### src/rtl/cpu_regs_pkg.sv
// cpu_regs_pkg: opcodes, FSM states and flag bit positions shared by the CPU tile
package cpu_regs_pkg;
    localparam logic [3:0] OP_NOP   = 4'h0;
    localparam logic [3:0] OP_ADD   = 4'h1;
    localparam logic [3:0] OP_SUB   = 4'h2;
    localparam logic [3:0] OP_AND   = 4'h3;
    localparam logic [3:0] OP_OR    = 4'h4;
    localparam logic [3:0] OP_NOT   = 4'h5;
    localparam logic [3:0] OP_XOR   = 4'h6;
    localparam logic [3:0] OP_LDI   = 4'h7;
    localparam logic [3:0] OP_ADDI  = 4'h8;
    localparam logic [3:0] OP_SHL   = 4'h9;
    localparam logic [3:0] OP_SHR   = 4'hA;
    localparam logic [3:0] OP_MOV   = 4'hB;
    localparam logic [3:0] OP_MUL   = 4'hC;
    localparam logic [3:0] OP_SHOW  = 4'hD;
    localparam logic [3:0] OP_FLAGS = 4'hE;
    localparam logic [3:0] OP_CLR   = 4'hF;
    typedef enum logic {S_IDLE = 1'b0, S_MUL = 1'b1} state_t;
    localparam int F_Z = 0;
    localparam int F_C = 1;
    localparam int F_N = 2;
endpackage

### src/rtl/tt_um_sunaofurukawa_cpu_regs_if.sv
// tt_um_sunaofurukawa_cpu_regs_if: TinyTapeout pin bundle of the CPU tile
interface tt_um_sunaofurukawa_cpu_regs_if;
    logic       ena;
    logic [7:0] ui_in;
    logic [7:0] uio_in;
    logic [7:0] uo_out;
    logic [7:0] uio_out;
    logic [7:0] uio_oe;
    modport master (output ena, ui_in, uio_in, input uo_out, uio_out, uio_oe);
    modport slave (input ena, ui_in, uio_in, output uo_out, uio_out, uio_oe);
endinterface

### src/rtl/cpu_mul_seq.sv
// cpu_mul_seq: shift-add multiplier; lo/hi present the product after the step being taken this cycle
module cpu_mul_seq #(
    parameter int WIDTH = 8
) (
    input  logic             clk,
    input  logic             rst_n,
    input  logic             start,
    input  logic             step,
    input  logic [WIDTH-1:0] a,
    input  logic [WIDTH-1:0] b,
    output logic [WIDTH-1:0] lo,
    output logic [WIDTH-1:0] hi
);
    logic [WIDTH-1:0] mc, acc_hi, acc_lo;
    logic [WIDTH:0]   sum;
    assign sum = {1'b0, acc_hi} + (acc_lo[0] ? {1'b0, mc} : '0);
    assign {hi, lo} = {sum, acc_lo[WIDTH-1:1]};
    always_ff @(posedge clk) begin
        if (!rst_n) begin
            mc     <= '0;
            acc_hi <= '0;
            acc_lo <= '0;
        end else if (start) begin
            mc     <= a;
            acc_hi <= '0;
            acc_lo <= b;
        end else if (step) begin
            {acc_hi, acc_lo} <= {hi, lo};
        end
    end
endmodule

### src/rtl/tt_um_sunaofurukawa_cpu_regs.sv
// tt_um_sunaofurukawa_cpu_regs: register-file CPU tile with immediate bus, flags and sequential MUL
module tt_um_sunaofurukawa_cpu_regs
    import cpu_regs_pkg::*;
#(
    parameter int WIDTH  = 8,
    parameter int NREGS  = 4,
    parameter int MUL_EN = 1
) (
    input logic clk,
    input logic rst_n,
    tt_um_sunaofurukawa_cpu_regs_if.slave io
);
    localparam int IW = (NREGS > 2) ? 2 : 1;
    localparam int CW = $clog2(WIDTH + 1);
    logic             ir_valid;
    logic [3:0]       ir_op;
    logic [1:0]       ir_rd, ir_rs;
    logic [WIDTH-1:0] ir_imm;
    logic [WIDTH-1:0] regs [NREGS];
    logic [2:0]       flags;
    logic [WIDTH-1:0] disp;
    state_t           state, state_n;
    logic [CW-1:0]    cnt, cnt_n;
    logic [WIDTH-1:0] a, b, res, show_val, mul_lo, mul_hi;
    logic             cy, wr, clr, show, mul_start, mul_step, busy;
    assign a = regs[ir_rd[IW-1:0]];
    assign b = regs[ir_rs[IW-1:0]];
    // the final MUL step writes back on the same edge the next instruction is captured
    assign busy = (state == S_MUL && cnt != CW'(1)) || (ir_valid && ir_op == OP_MUL && MUL_EN != 0);
    assign io.uo_out  = 8'(disp);
    assign io.uio_out = '0;
    assign io.uio_oe  = '0;
    always_comb begin
        state_n   = state;
        cnt_n     = cnt;
        mul_start = 1'b0;
        mul_step  = 1'b0;
        res       = '0;
        cy        = 1'b0;
        wr        = 1'b0;
        clr       = 1'b0;
        show      = 1'b0;
        show_val  = '0;
        if (state == S_MUL) begin
            mul_step = 1'b1;
            cnt_n    = cnt - CW'(1);
            if (cnt == CW'(1)) begin
                state_n = S_IDLE;
                wr      = 1'b1;
                res     = mul_lo;
                cy      = |mul_hi;
            end
        end else if (ir_valid) begin
            case (ir_op)
                OP_ADD:   begin {cy, res} = {1'b0, a} + {1'b0, b}; wr = 1'b1; end
                OP_SUB:   begin {cy, res} = {1'b0, a} - {1'b0, b}; wr = 1'b1; end
                OP_AND:   begin res = a & b; wr = 1'b1; end
                OP_OR:    begin res = a | b; wr = 1'b1; end
                OP_NOT:   begin res = ~a; wr = 1'b1; end
                OP_XOR:   begin res = a ^ b; wr = 1'b1; end
                OP_LDI:   begin res = ir_imm; wr = 1'b1; end
                OP_ADDI:  begin {cy, res} = {1'b0, a} + {1'b0, ir_imm}; wr = 1'b1; end
                OP_SHL:   begin {cy, res} = {a, 1'b0}; wr = 1'b1; end
                OP_SHR:   begin {res, cy} = {1'b0, a}; wr = 1'b1; end
                OP_MOV:   begin res = b; wr = 1'b1; end
                OP_MUL:   if (MUL_EN != 0) begin state_n = S_MUL; cnt_n = CW'(WIDTH); mul_start = 1'b1; end
                OP_SHOW:  begin show = 1'b1; show_val = a; end
                OP_FLAGS: begin show = 1'b1; show_val = WIDTH'(flags); end
                OP_CLR:   clr = 1'b1;
                default:  ;
            endcase
        end
    end
    always_ff @(posedge clk) begin
        if (!rst_n) begin
            ir_valid <= 1'b0;
            ir_op    <= '0;
            ir_rd    <= '0;
            ir_rs    <= '0;
            ir_imm   <= '0;
            for (int i = 0; i < NREGS; i++) regs[i] <= '0;
            flags    <= '0;
            disp     <= '0;
            state    <= S_IDLE;
            cnt      <= '0;
        end else if (io.ena) begin
            ir_valid <= !busy;
            if (!busy) begin
                ir_op  <= io.ui_in[3:0];
                ir_rd  <= io.ui_in[5:4];
                ir_rs  <= io.ui_in[7:6];
                ir_imm <= io.uio_in[WIDTH-1:0];
            end
            state <= state_n;
            cnt   <= cnt_n;
            if (clr) for (int i = 0; i < NREGS; i++) regs[i] <= '0;
            if (wr) begin
                regs[ir_rd[IW-1:0]] <= res;
                disp                <= res;
                flags[F_Z]          <= ~|res;
                flags[F_C]          <= cy;
                flags[F_N]          <= res[WIDTH-1];
            end
            if (show) disp <= show_val;
        end
    end
    if (MUL_EN != 0) begin : g_mul
        cpu_mul_seq #(.WIDTH(WIDTH)) u_mul (
            .clk  (clk),
            .rst_n(rst_n),
            .start(io.ena && mul_start),
            .step (io.ena && mul_step),
            .a    (a),
            .b    (b),
            .lo   (mul_lo),
            .hi   (mul_hi)
        );
    end else begin : g_nomul
        assign mul_lo = '0;
        assign mul_hi = '0;
    end
endmodule

### src/flat_wrapper.sv
// flat-port wrapper written by rule: the top's interface ports become plain ports
module tt_um_sunaofurukawa_cpu_regs_flat import cpu_regs_pkg::*;
#(
    parameter int WIDTH  = 8,
    parameter int NREGS  = 4,
    parameter int MUL_EN = 1
)
  (clk, rst_n, io_ena, io_ui_in, io_uio_in, io_uo_out, io_uio_out, io_uio_oe);
  tt_um_sunaofurukawa_cpu_regs_if io_i ();
  input logic clk;
  input logic rst_n;
  input wire logic [$bits(io_i.ena)-1:0] io_ena;
  input wire logic [$bits(io_i.ui_in)-1:0] io_ui_in;
  input wire logic [$bits(io_i.uio_in)-1:0] io_uio_in;
  output wire logic [$bits(io_i.uo_out)-1:0] io_uo_out;
  output wire logic [$bits(io_i.uio_out)-1:0] io_uio_out;
  output wire logic [$bits(io_i.uio_oe)-1:0] io_uio_oe;
  assign io_i.ena = io_ena;
  assign io_i.ui_in = io_ui_in;
  assign io_i.uio_in = io_uio_in;
  assign io_uo_out = io_i.uo_out;
  assign io_uio_out = io_i.uio_out;
  assign io_uio_oe = io_i.uio_oe;
  tt_um_sunaofurukawa_cpu_regs #(.WIDTH(WIDTH), .NREGS(NREGS), .MUL_EN(MUL_EN)) u_core (.clk(clk), .rst_n(rst_n), .io(io_i));
endmodule
### config.mk
export PLATFORM = asap7
export DESIGN_NAME = tt_um_sunaofurukawa_cpu_regs_flat
export DESIGN_NICKNAME = d
export VERILOG_FILES = /design/src/rtl/cpu_regs_pkg.sv /design/src/rtl/tt_um_sunaofurukawa_cpu_regs_if.sv /design/src/rtl/cpu_mul_seq.sv /design/src/rtl/tt_um_sunaofurukawa_cpu_regs.sv /design/src/flat_wrapper.sv
export SDC_FILE = /design/constraint.sdc
export NUM_CORES = 1
export LEC_CHECK = 0
export BUFFER_PORTS_ARGS = -buffer_cell BUFx2_ASAP7_75t_R
export CAP_MARGIN = 15
export CORE_MARGIN = 1
export CORE_UTILIZATION = 60
export CORNER = BC
export DETAILED_ROUTE_END_ITERATION = 16
export PLACE_DENSITY_LB_ADDON = 0.08
export SLEW_MARGIN = 40
export SYNTH_ARGS = -nofsm -noshare
export SYNTH_HDL_FRONTEND = slang
export SYNTH_SLANG_ARGS = --single-unit
### constraint.sdc
# times in ps, capacitances in fF
create_clock -name clk -period 1075 [get_ports clk]
set_input_delay 215 -clock clk [delete_from_list [all_inputs] [get_ports clk]]
set_output_delay 215 -clock clk [all_outputs]
set_load 5 [all_outputs]
==> After elaboration in Yosys (flattened, before gate mapping) <==
Memories as Yosys holds them, arrays and structs flattened. A register that Yosys moved wholly into a read port is not among the register bits.
Index checks and enable logic that the tools add are counted.
{ "word_totals": {"register_bits": 57, "mem_bits_rw": 32, "inputBits": 19, "out_inout_bits": 24, "word_cells": 121, "memories": 1} }
{ "mem_list": {"columns": ["name", "depth", "width", "read_ports", "rd_clocked_by_memory_dff", "write_ports", "line_no", "text"], "rows": [
  ["u_core.regs", 4, 8, 2, 2, 4, "tt_um_sunaofurukawa_cpu_regs.sv:19", "logic [WIDTH-1:0] regs [NREGS];"]
]} }
{ "op_classes": {"add_sub_neg": 5, "eq_ne": 17, "n_mux": 55, "bitwise_logic": 10, "reduce_logical": 21} }
{ "ops": {"columns": ["operator", "n"], "rows": [
  ["two-way mux 8 bit", 15],
  ["one-hot mux 8 bit (11 select lines)", 1],
  ["== test 4 bit (second input constant)", 8],
  ["two-way mux 1 bit", 29],
  ["OR reduction 8 bit", 3],
  ["adder 8 x 8 -> 9 bit", 2],
  ["== test 4 x 3 -> 1 bit (second input constant)", 4],
  ["one-hot mux 8 bit (2 select lines)", 1],
  ["two-way mux 4 bit", 3],
  ["OR reduction 11 bit", 1],
  ["two-way mux 2 bit", 5],
  ["adder 8 x 9 -> 9 bit", 1],
  ["subtractor 8 x 8 -> 9 bit", 1],
  ["bitwise AND 8 bit", 1],
  ["== test 4 x 1 -> 1 bit (second input constant)", 2],
  ["== test 4 x 2 -> 1 bit (second input constant)", 2],
  ["NOT 8 bit", 1],
  ["OR 8 bit", 1],
  ["nonzero test 2 bit", 4],
  ["XOR 8 bit", 1],
  ["AND reduction 2 bit", 3],
  ["one-hot mux 1 bit (5 select lines)", 1],
  ["logical AND 1 bit", 4],
  ["inequality test 4 x 1 -> 1 bit (second input constant)", 1],
  ["7 further kinds", 13]
]} }

==> Logic depth before layout (Yosys ltp) <==
Gate-level depths: netlist of the first run.
{ "depth": {"depth_word": 11, "ltp_mapped": 19, "depth_no_buf": 18} }

==> Cells and area by module <==
Synthesis of the first run repeated with hierarchy kept, for this count alone.
{ "unflattened": {"hier_cells": 907, "area_unflattened_um2": 111.639} }
{ "modules_own_cells": {"columns": ["mod", "instances", "cells_per_inst", "area_each_um2", "seq_area_each_um2"], "rows": [
  ["tt_um_sunaofurukawa_cpu_regs", 1, 693, 85.643, 20.120],
  ["cpu_mul_seq", 1, 214, 25.996, 6.998]
]} }

==> Least setup slack after synthesis of the first run <==
No wires, ideal clock.
{ "synth_path": {"path_type": "register to register", "start": "register u_core.g_mul.u_mul.acc_lo[0]", "end": "register u_core.flags[1]", "setup_ps": 7.0, "arrival_time_ps": 433.8, "t_required_ps": 1068.0, "path_slack_ps": 634.2, "stages_incl_launch_ff": 20, "path_buffers": 1, "period_less_slack_ps": 440.8, "cell_sequence": "DFFHQNx1 > BUFx2 > OR2x2 > FAx1 > INVx1 > AO21x1 > OA21x2 > OAI22x1 > FAx1 > INVx1 > FAx1 > FAx1 > XNOR2x2 > XNOR2x2 > AND5x1 > AND4x1 > OAI21x1 > AO221x1 > AO21x1 > OA21x2"} }
{ "synth_via": {"elab_chain_cells": 5} }
{ "synth_rtl": {"columns": ["element", "line_no", "text"], "rows": [
  ["start: declaration", "cpu_mul_seq.sv:14", "logic [WIDTH-1:0] mc, acc_hi, acc_lo;"],
  ["start signal: assignment", "cpu_mul_seq.sv:28", "{acc_hi, acc_lo} <= {hi, lo};"],
  ["two-way mux 8 bit", "cpu_mul_seq.sv:16", "assign sum = {1'b0, acc_hi} + (acc_lo[0] ? {1'b0, mc} : '0);"],
  ["adder 8 x 9 -> 9 bit", "cpu_mul_seq.sv:16", null],
  ["OR reduction 8 bit", "tt_um_sunaofurukawa_cpu_regs.sv:51", "cy = |mul_hi;"],
  ["two-way mux 1 bit", "tt_um_sunaofurukawa_cpu_regs.sv:47", "if (cnt == CW'(1)) begin"],
  ["two-way mux 1 bit", "tt_um_sunaofurukawa_cpu_regs.sv:44", "if (state == S_MUL) begin"],
  ["end signal: indexed assignment", "tt_um_sunaofurukawa_cpu_regs.sv:100", "flags[F_Z] <= ~|res;"],
  ["end signal: indexed assignment", "tt_um_sunaofurukawa_cpu_regs.sv:101", "flags[F_C] <= cy;"],
  ["end signal: indexed assignment", "tt_um_sunaofurukawa_cpu_regs.sv:102", "flags[F_N] <= res[WIDTH-1];"],
  ["end: declaration", "tt_um_sunaofurukawa_cpu_regs.sv:20", "logic [2:0] flags;"]
]} }
Every way passes these cells.
A chain may end at the register's enable or synchronous reset.

==> Worst setup path in the final report of the first run <==
Ends and elaborated chain as after synthesis.

==> results of run 1 <==
[kinds of logic after synthesis]
family | synth area share, %
xor+xnor | 4.69
compound gates | 32.7
fa+ha+maj | 3.51
other cells | 0.0426
simple gates | 23.2
flops | 26.4
buf+inv | 9.42
[tightest hold or removal path, delay by kind of cell, from the launching register on]
| kind | cells | cell delay [ps] |
|---|---|---|
| AND/OR/NAND/NOR | 1 | 13 |
| flip-flops | 1 | 39 |
| AO/OA/AOI/OAI | 1 | 5 |
[path summary, 6_finish.rpt]
path                       endpoint                         start  depth (start not counted)  slack [ps]
setup / recovery    u_core.flags[1]  u_core.g_mul.u_mul.acc_lo[0]                         18         593
hold / removal    u_core.regs[0][4]             u_core.regs[0][4]                          2          43
setup reg to reg    u_core.flags[1]  u_core.g_mul.u_mul.acc_lo[0]                         18         593
hold reg to reg   u_core.regs[0][4]             u_core.regs[0][4]                          2          43
[through the flow]
stage / setup WS [ps] / utilization [%]
CTS: 600 / 61.8
floorplan: 634 / -
global placement: 608 / 60.2
global route: 581 / 62.3
detailed placement: 596 / 60.2
finish: 593 / 62.3
[power breakdown]
part / internal (mW) / switching, mW / total (mW) / leakage, nW
clock network: 0.0385 / 0.0556 / 0.0941 / 1.75
logic: 0.0338 / 0.0412 / 0.0750 / 53.4
registers: 0.134 / 0.00743 / 0.141 / 15.2
total: 0.206 / 0.104 / 0.310 / 70.4
[routing by layer]
layer	GRT usage (%)	vias up	routed length [um]
M1	-	2898	-
M2	26.3	4202	778
M3	25.8	531	1180
M4	3.39	89	248
M5	4.24	0	100
M6	0	0	0
M7	0	-	0
[sequential cells by signal (all words and copies together), names as in the netlist, named ones only]
| name | flops |
|---|---|
| u_core.cnt | 4 |
| u_core.flags | 3 |
| u_core.g_mul.u_mul.acc_hi | 8 |
| u_core.g_mul.u_mul.acc_lo | 8 |
| u_core.g_mul.u_mul.mc | 8 |
| u_core.io.uo_out | 8 |
| u_core.ir_imm | 8 |
| u_core.ir_op | 4 |
| u_core.ir_rd | 2 |
| u_core.ir_rs | 2 |
| u_core.ir_valid | 1 |
| u_core.regs | 32 |
| u_core.state | 1 |
[cells in the mapped netlist (2+ instances only)]
master,instances
AND2x2,26
AND3x1,16
AND4x1,14
AND5x1,2
AO211x2,5
AO21x1,48
AO221x1,20
AO22x1,8
AO32x1,8
AOI211x1,5
AOI21x1,21
AOI221x1,7
AOI22x1,5
BUFx2,74
BUFx3,6
DFFHQNx1,93
FAx1,8
INVx1,69
INVx2,2
MAJx2,15
NAND2x1,89
NAND3x1,2
NOR2x1,39
OA211x2,71
OA21x2,27
OA22x2,6
OAI21x1,37
OAI22x1,8
OR2x2,15
OR3x1,53
OR4x1,7
XNOR2x2,27
XOR2x2,3
[cell type report]
class                           instances  area (sq um)  area share, %
Tap cell                               96          2.80           2.66
Tie cell                               16         0.700          0.666
Clock inverter                          6          1.37           1.30
Inverter                               72          3.22           3.07
Multi-Input combinational cell        596          65.8           62.6
Timing Repair Buffer                   32          2.77           2.64
Clock buffer                           10          1.36           1.29
Sequential cell                        93          27.1           25.8
==> results.tsv, run 1 <==
stage	metric	value	unit
detailed_routing	routedWlPerCell	2.50	um
worst_setup_path	slowest_delay	72	ps
timing	relSlewSlack	45.3	%
finish	layout-drive-gt1-share	30.3	%
power	irDropWorstVdd	0.943	mV
worst_setup_path	cp_common_cell	FAx1	
worst_setup_path	crit_path_start_kind	flop	
cts	cts_buffers	9	
worst_setup_path	cp_data_required_time	1128	ps
synthesis	yosysTopAreaCell	DFFHQNx1	
floorplan	dieArea	227	sq um
timing	worstMarginPinSlew	175	ps
worst_setup_path	path_class	flop to flop	
floorplan	dieWidth	15.1	um
detailed_routing	ant_nets	0	
run_status	outcome	finished, final reports clean	
worst_setup_path	worstPathMaxFanout	12	
detailed_routing	first_pass_iters	5	
cts	clock-sinks	93	
finish	stdcell_count	921	
global_routing	grt_pass1_wl	3560	um
synthesis	ys_top_cells_by_area	DFFHQNx1 26%, OA211x2 8.1%, NAND2x1 7.6%	
synthesis	synth_flop_cell	DFFHQNx1	
finish	layout_commonest_cell	DFFHQNx1	
detailed_routing	viasPerCell	8.38	
timing	period_share	44.8	%
worst_setup_path	endpoint_kind	flop	
worst_setup_path	cp.buffers_inverters	2	
cts	clkLatencyLatePin	53	ps
timing	fin_crit	482	ps
power	p_total	0.310	mW
cts	cts_hold_buf	0	
synthesis	yosys.cell_types.count	42	
floorplan	die_h	15.1	um
finish	fillCellCount	880	
timing	timing.hold.ws	43.2	ps
global_routing	grt_max_degree	53	
global_routing	grt_usage	12.3	%
global_routing	grt_pass1_vias	6874	
finish	final_nets	847	
finish	num_antenna_cells	0	
power	p_leak	70.4	nW
synthesis	postSynth.asyncResetShare	0	%
timing	grt_setup_unrepaired	no	
min_path	hold_path.class	flop to flop	
cts	root_buffer	BUFx4	
placement	gp_congestion	0.622	
worst_setup_path	critPathTopFamily	adder cells	
floorplan	core.rowCount	48	
cts	h-tree-depth	3	
floorplan	start_util	60.8	%
finish	layout_common_cells	93 x DFFHQNx1, 89 x NAND2x1, 71 x OA211x2	
detailed_routing	drc_errors	0	
finish	finalInstanceArea	105	sq um
detailed_routing	vias	7720	
cts	cts-resized-gates	0	
synthesis	synth_area_per_cell	0.121	sq um
timing	fin_tns_setup	0	ps
synthesis	seq_area_frac_synth	26.4	%
finish	area_growth_syn_to_layout	2.44	%
timing	final_hold_viol_count	0	
detailed_routing	drt-initial-drc-count	288	
worst_setup_path	critPathArrivalTime	535	ps
cts	cts.clk_slew.worst_paths	23	ps
floorplan	ioPinCount	43	
synthesis	synth_warnings	1	
placement	dp_cells	899	
timing	clock_skew	4.86	ps
timing	finalSetupViolCount	0	
timing	final_max_slew_viol_count	0	
power	powerDensity	2950	nW/um^2
cts	clk_path_buf_depth	2	
floorplan	core_area	169	sq um
cts	cts_tree	built	
cts	postCtsSetupBuffers	0	
job	drv_cap	0	
placement	placed_cell_area	102	sq um
worst_setup_path	cp_slowest_cell	DFFHQNx1	
synthesis	syn-instance-count	845	
timing	max_freq	2080	MHz
synthesis	synth_top_area_share	26.4	%
detailed_routing	routed_wl	2310	um
synthesis	synth.cell_area	103	sq um
placement	dp.final_hpwl	1760	um
placement	port_buffers	26	
synthesis	ys_seq_elements	93	
worst_setup_path	crit_chain	OR3x1 -> FAx1 -> INVx1 -> AO21x1 -> OA21x2 -> OAI22x1 -> FAx1 -> INVx1 -> FAx1 -> FAx1 -> XNOR2x2 -> XNOR2x2 -> AND5x1 -> AND4x1 -> OAI21x1 -> AO221x1 -> AO21x1 -> OA21x2	
global_routing	grt.overflow.total	0	
Power figures use the tool's default switching activity.
==> inputs of run 2 (changes only) <==
- ABC_AREA: unset -> 1
- clock period: 1075 -> 500 ps (I/O delays scaled with it)
==> results.tsv, run 2 <==
stage	metric	value	unit	change
run_status	outcome	finished, final reports clean		
worst_setup_path	endpoint_kind	flop		
power	p_int	0.425	mW	+110%
synthesis	yosysTopAreaCell	DFFHQNx1		
timing	fin_crit	438	ps	-43.8 ps
synthesis	synth_most_common_cell	NOR2x1		
detailed_routing	drt-initial-drc-count	160		-44%
floorplan	dieWidth	15.4	um	+2.3%
placement	gp_congestion	0.635		+2.1%
floorplan	start_util	61.0	%	+0.19 points
synthesis	seq_area_frac_synth	25.1	%	-1.4 points
min_path	hold_path.class	flop to flop		
worst_setup_path	crit_path_start_kind	flop		
global_routing	grt_usage	13.0	%	+0.69 points
power	irDropWorstVdd	2.07	mV	+120%
floorplan	die_h	15.4	um	+2.3%
cts	cts_buffers	9		unchanged
floorplan	core.rowCount	49		+2.1%
timing	grt_setup_unrepaired	no		
synthesis	synth_flop_cell	DFFHQNx1		
synthesis	ys_seq_elements	93		unchanged
worst_setup_path	path_class	flop to flop		
detailed_routing	ant_nets	0		unchanged
worst_setup_path	cp_slowest_cell	DFFHQNx1		
cts	h-tree-depth	3		unchanged
detailed_routing	wl_m2	916	um	+18%
timing	finalSetupViolCount	0		unchanged
floorplan	ioPinCount	43		unchanged
worst_setup_path	critical_path_cell_count	21		+3
cts	cts_hold_buf	0		unchanged
power	powerDensity	5970	nW/um^2	+100%
finish	top_register	u_core.regs		
power	switching_share	36.6	%	+3.0 points
placement	dp.final_hpwl	2040	um	+16%
floorplan	core_area	177	sq um	+5.0%
worst_setup_path	r2r_slack	62	ps	-531 ps
cts	clkLatencyLatePin	51	ps	about the same
cts	root_buffer	BUFx4		
timing	setup_ws	62.0	ps	-531 ps
timing	worstMarginPinSlew	113	ps	-62.0 ps
worst_setup_path	crit_end	u_core.flags[0]		
synthesis	postSynth.asyncResetShare	0	%	unchanged
cts	cts.clk_slew.worst_paths	22	ps	about the same
synthesis	synth_warnings	1		unchanged
placement	dpl_worst_slack	64.6	ps	-531 ps
global_routing	grt.overflow.total	0		unchanged
detailed_routing	drc_errors	0		unchanged
finish	layout-drive-gt1-share	19.1	%	-11 points
worst_setup_path	cp_data_required_time	550	ps	-578 ps
worst_setup_path	r2r_end	u_core.flags[0]		
synthesis	syn-instance-count	935		+11%
finish	stdcell_count	1053		+14%
placement	port_buffers	26		unchanged
power	p_switching	0.246	mW	+140%
timing	period_share	87.6	%	+43 points
cts	cts_tree	built		
synthesis	ys_top_cells_by_area	DFFHQNx1 25%, NOR2x1 11%, NAND2x1 8.9%		
power	p_total	0.671	mW	+120%
cts	cts-resized-gates	0		unchanged
cts	clock-sinks	93		unchanged
detailed_routing	routed_wl	2550	um	+11%
global_routing	grt_max_degree	30		-43%
synthesis	synth.cell_area	108	sq um	+5.4%
detailed_routing	routedWlPerCell	2.42	um	-3.2%
placement	dp_cells	1037		+15%
timing	final_hold_viol_count	0		unchanged
detailed_routing	first_pass_iters	4		-1
power	p_leak	70.5	nW	+0.20%
global_routing	grt_pass1_vias	7359		+7.1%
power	clockPowerShare	26.6	%	-3.7 points
worst_setup_path	critPathTopFamily	simple AND/OR/NAND/NOR gates		
finish	area_growth_syn_to_layout	3.91	%	
worst_setup_path	cp_common_cell	NOR2x1		
worst_setup_path	slowest_delay	52	ps	-20 ps
finish	layout_common_cells	135 x NOR2x1, 130 x INVx1, 110 x NAND2x1		
detailed_routing	wl_m4	288	um	+16%
timing	clock_skew	3.72	ps	-1.14 ps
timing	relSlewSlack	64.7	%	+19 points
worst_setup_path	r2r_cells	21		+3
job	drv_cap	0		unchanged
floorplan	dieArea	238	sq um	+4.7%
power	combPwrFrac	29.5	%	+5.3 points
cts	clk_path_buf_depth	2		unchanged
worst_setup_path	worstPathMaxFanout	24		+12
finish	largest_reg_flops	32		unchanged
power	p_seq_share	43.9	%	-1.6 points
synthesis	synth_top_area_share	25.1	%	-1.4 points
global_routing	grt_pass1_wl	3930	um	+10%
detailed_routing	vias	8084		+4.7%
finish	layout_commonest_cell	NOR2x1		
finish	num_antenna_cells	0		unchanged
timing	final_max_slew_viol_count	0		unchanged
timing	fin_tns_setup	0	ps	unchanged
timing	max_freq	2280	MHz	+10%
worst_setup_path	cp.buffers_inverters	3		+1
finish	final_nets	977		+15%
synthesis	ys_top_cells_by_count	135 x NOR2x1, 130 x INVx1, 110 x NAND2x1, 93 x DFFHQNx1, 62 x AOI21x1		
synthesis	yosys.cell_types.count	38		-9.5%
detailed_routing	viasPerCell	7.68		-8.4%
worst_setup_path	crit_chain	BUFx3 -> OAI21x1 -> NOR2x1 -> NOR2x1 -> NAND2x1 -> INVx1 -> FAx1 -> INVx1 -> NAND3x1 -> NAND2x1 -> NOR2x1 -> NAND2x1 -> NOR2x1 -> NAND3x1 -> AOI21x1 -> NAND3x1 -> NOR2x1 -> NAND3x1 -> NOR2x1 -> NAND3x1 -> AOI21x1		
detailed_routing	dr_wl_m3	1270	um	+8.1%
cts	postCtsSetupBuffers	0		unchanged
synthesis	synth_area_per_cell	0.116	sq um	-4.8%
worst_setup_path	critPathArrivalTime	488	ps	-47 ps
==> run 2: per-layer routing <==
layer	vias to the layer above	part of all wire, %	global-route usage [%]
M7	-	0	0
M3	517	50	26.7
M4	81	11	3.59
M1	3063	-	-
M5	0	2.8	3.05
M6	0	0	0
M2	4423	36	29.5
==> run 2: cells by family after synthesis <==
kind of cell    after synthesis  synth area share, %
compound gates              290                 31.3
xor+xnor                     17                 2.52
fa+ha+maj                    15                 2.36
buf+inv                     181                 9.59
flops                        93                 25.1
other cells                   1               0.0404
simple gates                338                 29.1
==> run 2: through the flow <==
step	utilization [%]	hold WS, ps	cell area, sq um
floorplan	-	33.4	109
global placement	62.0	34.9	110
detailed placement	62.2	34.6	110
CTS	63.4	34.9	112
global route	63.4	36.2	112
finish	63.4	34.8	112
==> run 2: layout make-up <==
type                            count  area [sq um]
Multi-Input combinational cell    660          70.6
Clock inverter                      4         0.875
Clock buffer                       12          1.34
Fill cell                         970          64.8
Tie cell                           16         0.700
Tap cell                           98          2.86
Inverter                          136          6.15
Sequential cell                    93          27.1
Timing Repair Buffer               34          2.71
==> run 2: how the worst min path moves through the flow <==
stage,to,cells past startpoint,from,slack (ps)
4_1_cts,u_core.regs[3][4],1,u_core.regs[3][4],35
2_1_floorplan,u_core.regs[3][4],1,u_core.regs[3][4],33
3_5_place_dp,u_core.regs[3][4],1,u_core.regs[3][4],35
3_3_place_gp,u_core.regs[3][4],1,u_core.regs[3][4],35
6_report,u_core.regs[3][4],1,u_core.regs[3][4],35
5_1_grt,u_core.regs[3][4],1,u_core.regs[3][4],36
==> run 2: worst register-to-register path: cells and delay by family, from the launching register on <==
| family | cells | stage delay [ps] |
|---|---|---|
| AO/OA/AOI/OAI | 3 | 56 |
| adder cells (fa/ha/maj) | 1 | 46 |
| flip-flops | 1 | 52 |
| buffers and inverters | 3 | 70 |
| AND/OR/NAND/NOR | 14 | 213 |
==> run 2: power groups by stage <==
stage | logic [mW] | registers [mW] | clock network (mW)
after floorplan | 0.180 | 0.304 | 0
after global placement | 0.194 | 0.306 | 0
after detailed placement | 0.196 | 0.306 | 0
final | 0.198 | 0.295 | 0.178
after CTS | 0.196 | 0.295 | 0.178
after global routing | 0.205 | 0.295 | 0.186
==> inputs of run 3 (changes only) <==
- CORE_UTILIZATION: 60 -> 45
==> results.tsv, run 3 (synthesized netlist as in run 2, its figures left out) <==
stage	metric	value	unit	change
run_status	outcome	finished, final reports clean		
worst_setup_path	r2r_cells	21		unchanged
worst_setup_path	crit_path_start_kind	flop		
power	powerDensity	6050	nW/um^2	+1.3%
timing	fin_tns_setup	0	ps	unchanged
timing	final_max_slew_viol_count	0		unchanged
finish	largest_reg_flops	32		unchanged
timing	timing.hold.ws	35.9	ps	+1.18 ps
timing	relSlewSlack	66.9	%	+2.2 points
worst_setup_path	cp.buffers_inverters	3		unchanged
cts	clkLatencyLatePin	51	ps	about the same
global_routing	grt.overflow.total	0		unchanged
global_routing	grt_pass1_wl	3970	um	+1.2%
worst_setup_path	critical_path_cell_count	21		unchanged
worst_setup_path	cp_slowest_cell	DFFHQNx1		
detailed_routing	routed_wl	2680	um	+5.1%
cts	clk_path_buf_depth	2		unchanged
worst_setup_path	crit_chain	INVx2 -> OAI21x1 -> NOR2x1 -> NOR2x1 -> NAND2x1 -> INVx1 -> FAx1 -> INVx1 -> NAND3x1 -> NAND2x1 -> NOR2x1 -> NAND2x1 -> NOR2x1 -> NAND3x1 -> AOI21x1 -> NAND3x1 -> NOR2x1 -> NAND3x1 -> NOR2x1 -> NAND3x1 -> AOI21x1		
worst_setup_path	cp_data_required_time	548	ps	-2 ps
finish	final_nets	980		+0.31%
detailed_routing	wl_m2	1200	um	+31%
power	irDropWorstVdd	2.48	mV	+20%
job	drv_cap	0		unchanged
timing	period_share	89.1	%	+1.6 points
cts	cts.clk_slew.worst_paths	23	ps	about the same
worst_setup_path	worstPathMaxFanout	12		-50%
power	switching_share	36.4	%	-0.20 points
finish	layout_common_cells	135 x NOR2x1, 130 x INVx1, 110 x NAND2x1		
detailed_routing	ant_nets	0		unchanged
placement	dp.final_hpwl	2140	um	+5.3%
detailed_routing	vias	7923		-2.0%
finish	area_growth_syn_to_layout	4.54	%	
power	p_total	0.683	mW	+1.9%
cts	cts_buffers	9		unchanged
detailed_routing	drt-initial-drc-count	174		+8.8%
timing	final_hold_viol_count	0		unchanged
finish	top_register	u_core.regs		
power	clockPowerShare	27.8	%	+1.2 points
min_path	hold_depth	1		unchanged
placement	port_buffers	26		unchanged
global_routing	grt_pass1_vias	6950		-5.6%
worst_setup_path	endpoint_kind	flop		
placement	dp_cells	1053		+1.5%
finish	layout_commonest_cell	NOR2x1		
finish	fillCellCount	1310		+35%
detailed_routing	dr_wl_m3	1190	um	-6.3%
cts	cts-resized-gates	0		unchanged
timing	fin_crit	446	ps	+7.79 ps
detailed_routing	first_pass_iters	3		-1
global_routing	grt_max_degree	32		+6.7%
cts	h-tree-depth	3		unchanged
floorplan	core_area	238	sq um	+34%
detailed_routing	viasPerCell	7.40		-3.6%
worst_setup_path	critPathArrivalTime	494	ps	+6 ps
timing	finalSetupViolCount	0		unchanged
worst_setup_path	slowest_delay	63	ps	+10 ps
detailed_routing	wl_m4	256	um	-11%
finish	layout-drive-gt1-share	19.2	%	+0.17 points
cts	root_buffer	BUFx4		
cts	clock-sinks	93		unchanged
cts	cts_tree	built		
timing	max_freq	2240	MHz	-1.7%
detailed_routing	routedWlPerCell	2.50	um	+3.3%
cts	postCtsSetupBuffers	0		unchanged
floorplan	start_util	45.5	%	-16 points
cts	cts_hold_buf	0		unchanged
placement	gp_congestion	0.617		-2.9%
min_path	hold_path.class	flop to flop		
floorplan	ioPinCount	43		unchanged
worst_setup_path	path_class	flop to flop		
floorplan	core.rowCount	57		+16%
timing	clock_skew	4.21	ps	+0.491 ps
power	p_int	0.434	mW	+2.2%
timing	worstMarginPinSlew	106	ps	-7.07 ps
timing	grt_setup_unrepaired	no		
finish	stdcell_count	1071		+1.7%
power	p_switching	0.249	mW	+1.4%
power	p_leak	71.0	nW	+0.70%
worst_setup_path	cp_common_cell	NOR2x1		
floorplan	dieArea	306	sq um	+29%
detailed_routing	drc_errors	0		unchanged
floorplan	dieWidth	17.5	um	+13%
power	p_seq_share	43.2	%	-0.7 points
global_routing	grt_usage	10.6	%	-2.4 points
floorplan	die_h	17.5	um	+13%
finish	num_antenna_cells	0		unchanged
power	combPwrFrac	29.0	%	-0.5 points
worst_setup_path	critPathTopFamily	simple AND/OR/NAND/NOR gates		
## run 3: cell types whose count changed in the layout (fill, tap and decap cells not counted), sizes merged
cell / delta
BUF: +2
INV: +1
CKINVDC: -1
## run 3: metal layers
metal,part of all wire [%],vias up,GRT usage (%)
M1,-,3069,-
M2,45,4397,27.4
M3,44,416,19.6
M4,9.5,39,3.39
M5,1.2,2,1.59
M6,0.037,0,0
M7,0,-,0
## run 3: path summary, 6_finish.rpt
check                          from           endpoint  slack (ps)
hold / removal    u_core.regs[3][4]  u_core.regs[3][4]          36
hold reg to reg   u_core.regs[3][4]  u_core.regs[3][4]          36
setup reg to reg               flop    u_core.flags[0]          54
setup / recovery               flop    u_core.flags[0]          54
## run 3: cell type report
cell class	count	area (sq um)	area share, %
Clock buffer	11	1.43	1.26
Clock inverter	4	0.685	0.606
Inverter	136	6.15	5.44
Multi-Input combinational cell	660	70.6	62.5
Sequential cell	93	27.1	24.0
Tap cell	114	3.32	2.94
Tie cell	16	0.700	0.619
Timing Repair Buffer	37	3.03	2.68
## run 3: power by group through the flow
stage,combinational [mW],sequential [mW],clock [mW]
4_1_cts,0.196,0.295,0.193
5_1_grt,0.205,0.296,0.199
3_5_place_dp,0.196,0.307,0
3_3_place_gp,0.196,0.307,0
2_1_floorplan,0.180,0.304,0
6_report,0.198,0.295,0.190
## run 3: through the flow
stage / cell area, sq um / worst slack (ps) / utilization [%]
global route: 113 / 33.4 / 47.6
global placement: 111 / 60.5 / 46.5
CTS: 113 / 58.5 / 47.4
floorplan: 109 / 112 / -
detailed placement: 111 / 54.6 / 46.5
finish: 113 / 54.3 / 47.6
## run 3: worst register-to-register path, delay by kind of cell (launching register included)
family / cells / stage delay (ps)
adders and majority gates: 1 / 45
DFF: 1 / 63
AOI/OAI and AO/OA: 3 / 57
and+or+nand+nor: 14 / 208
buffers and inverters: 3 / 71
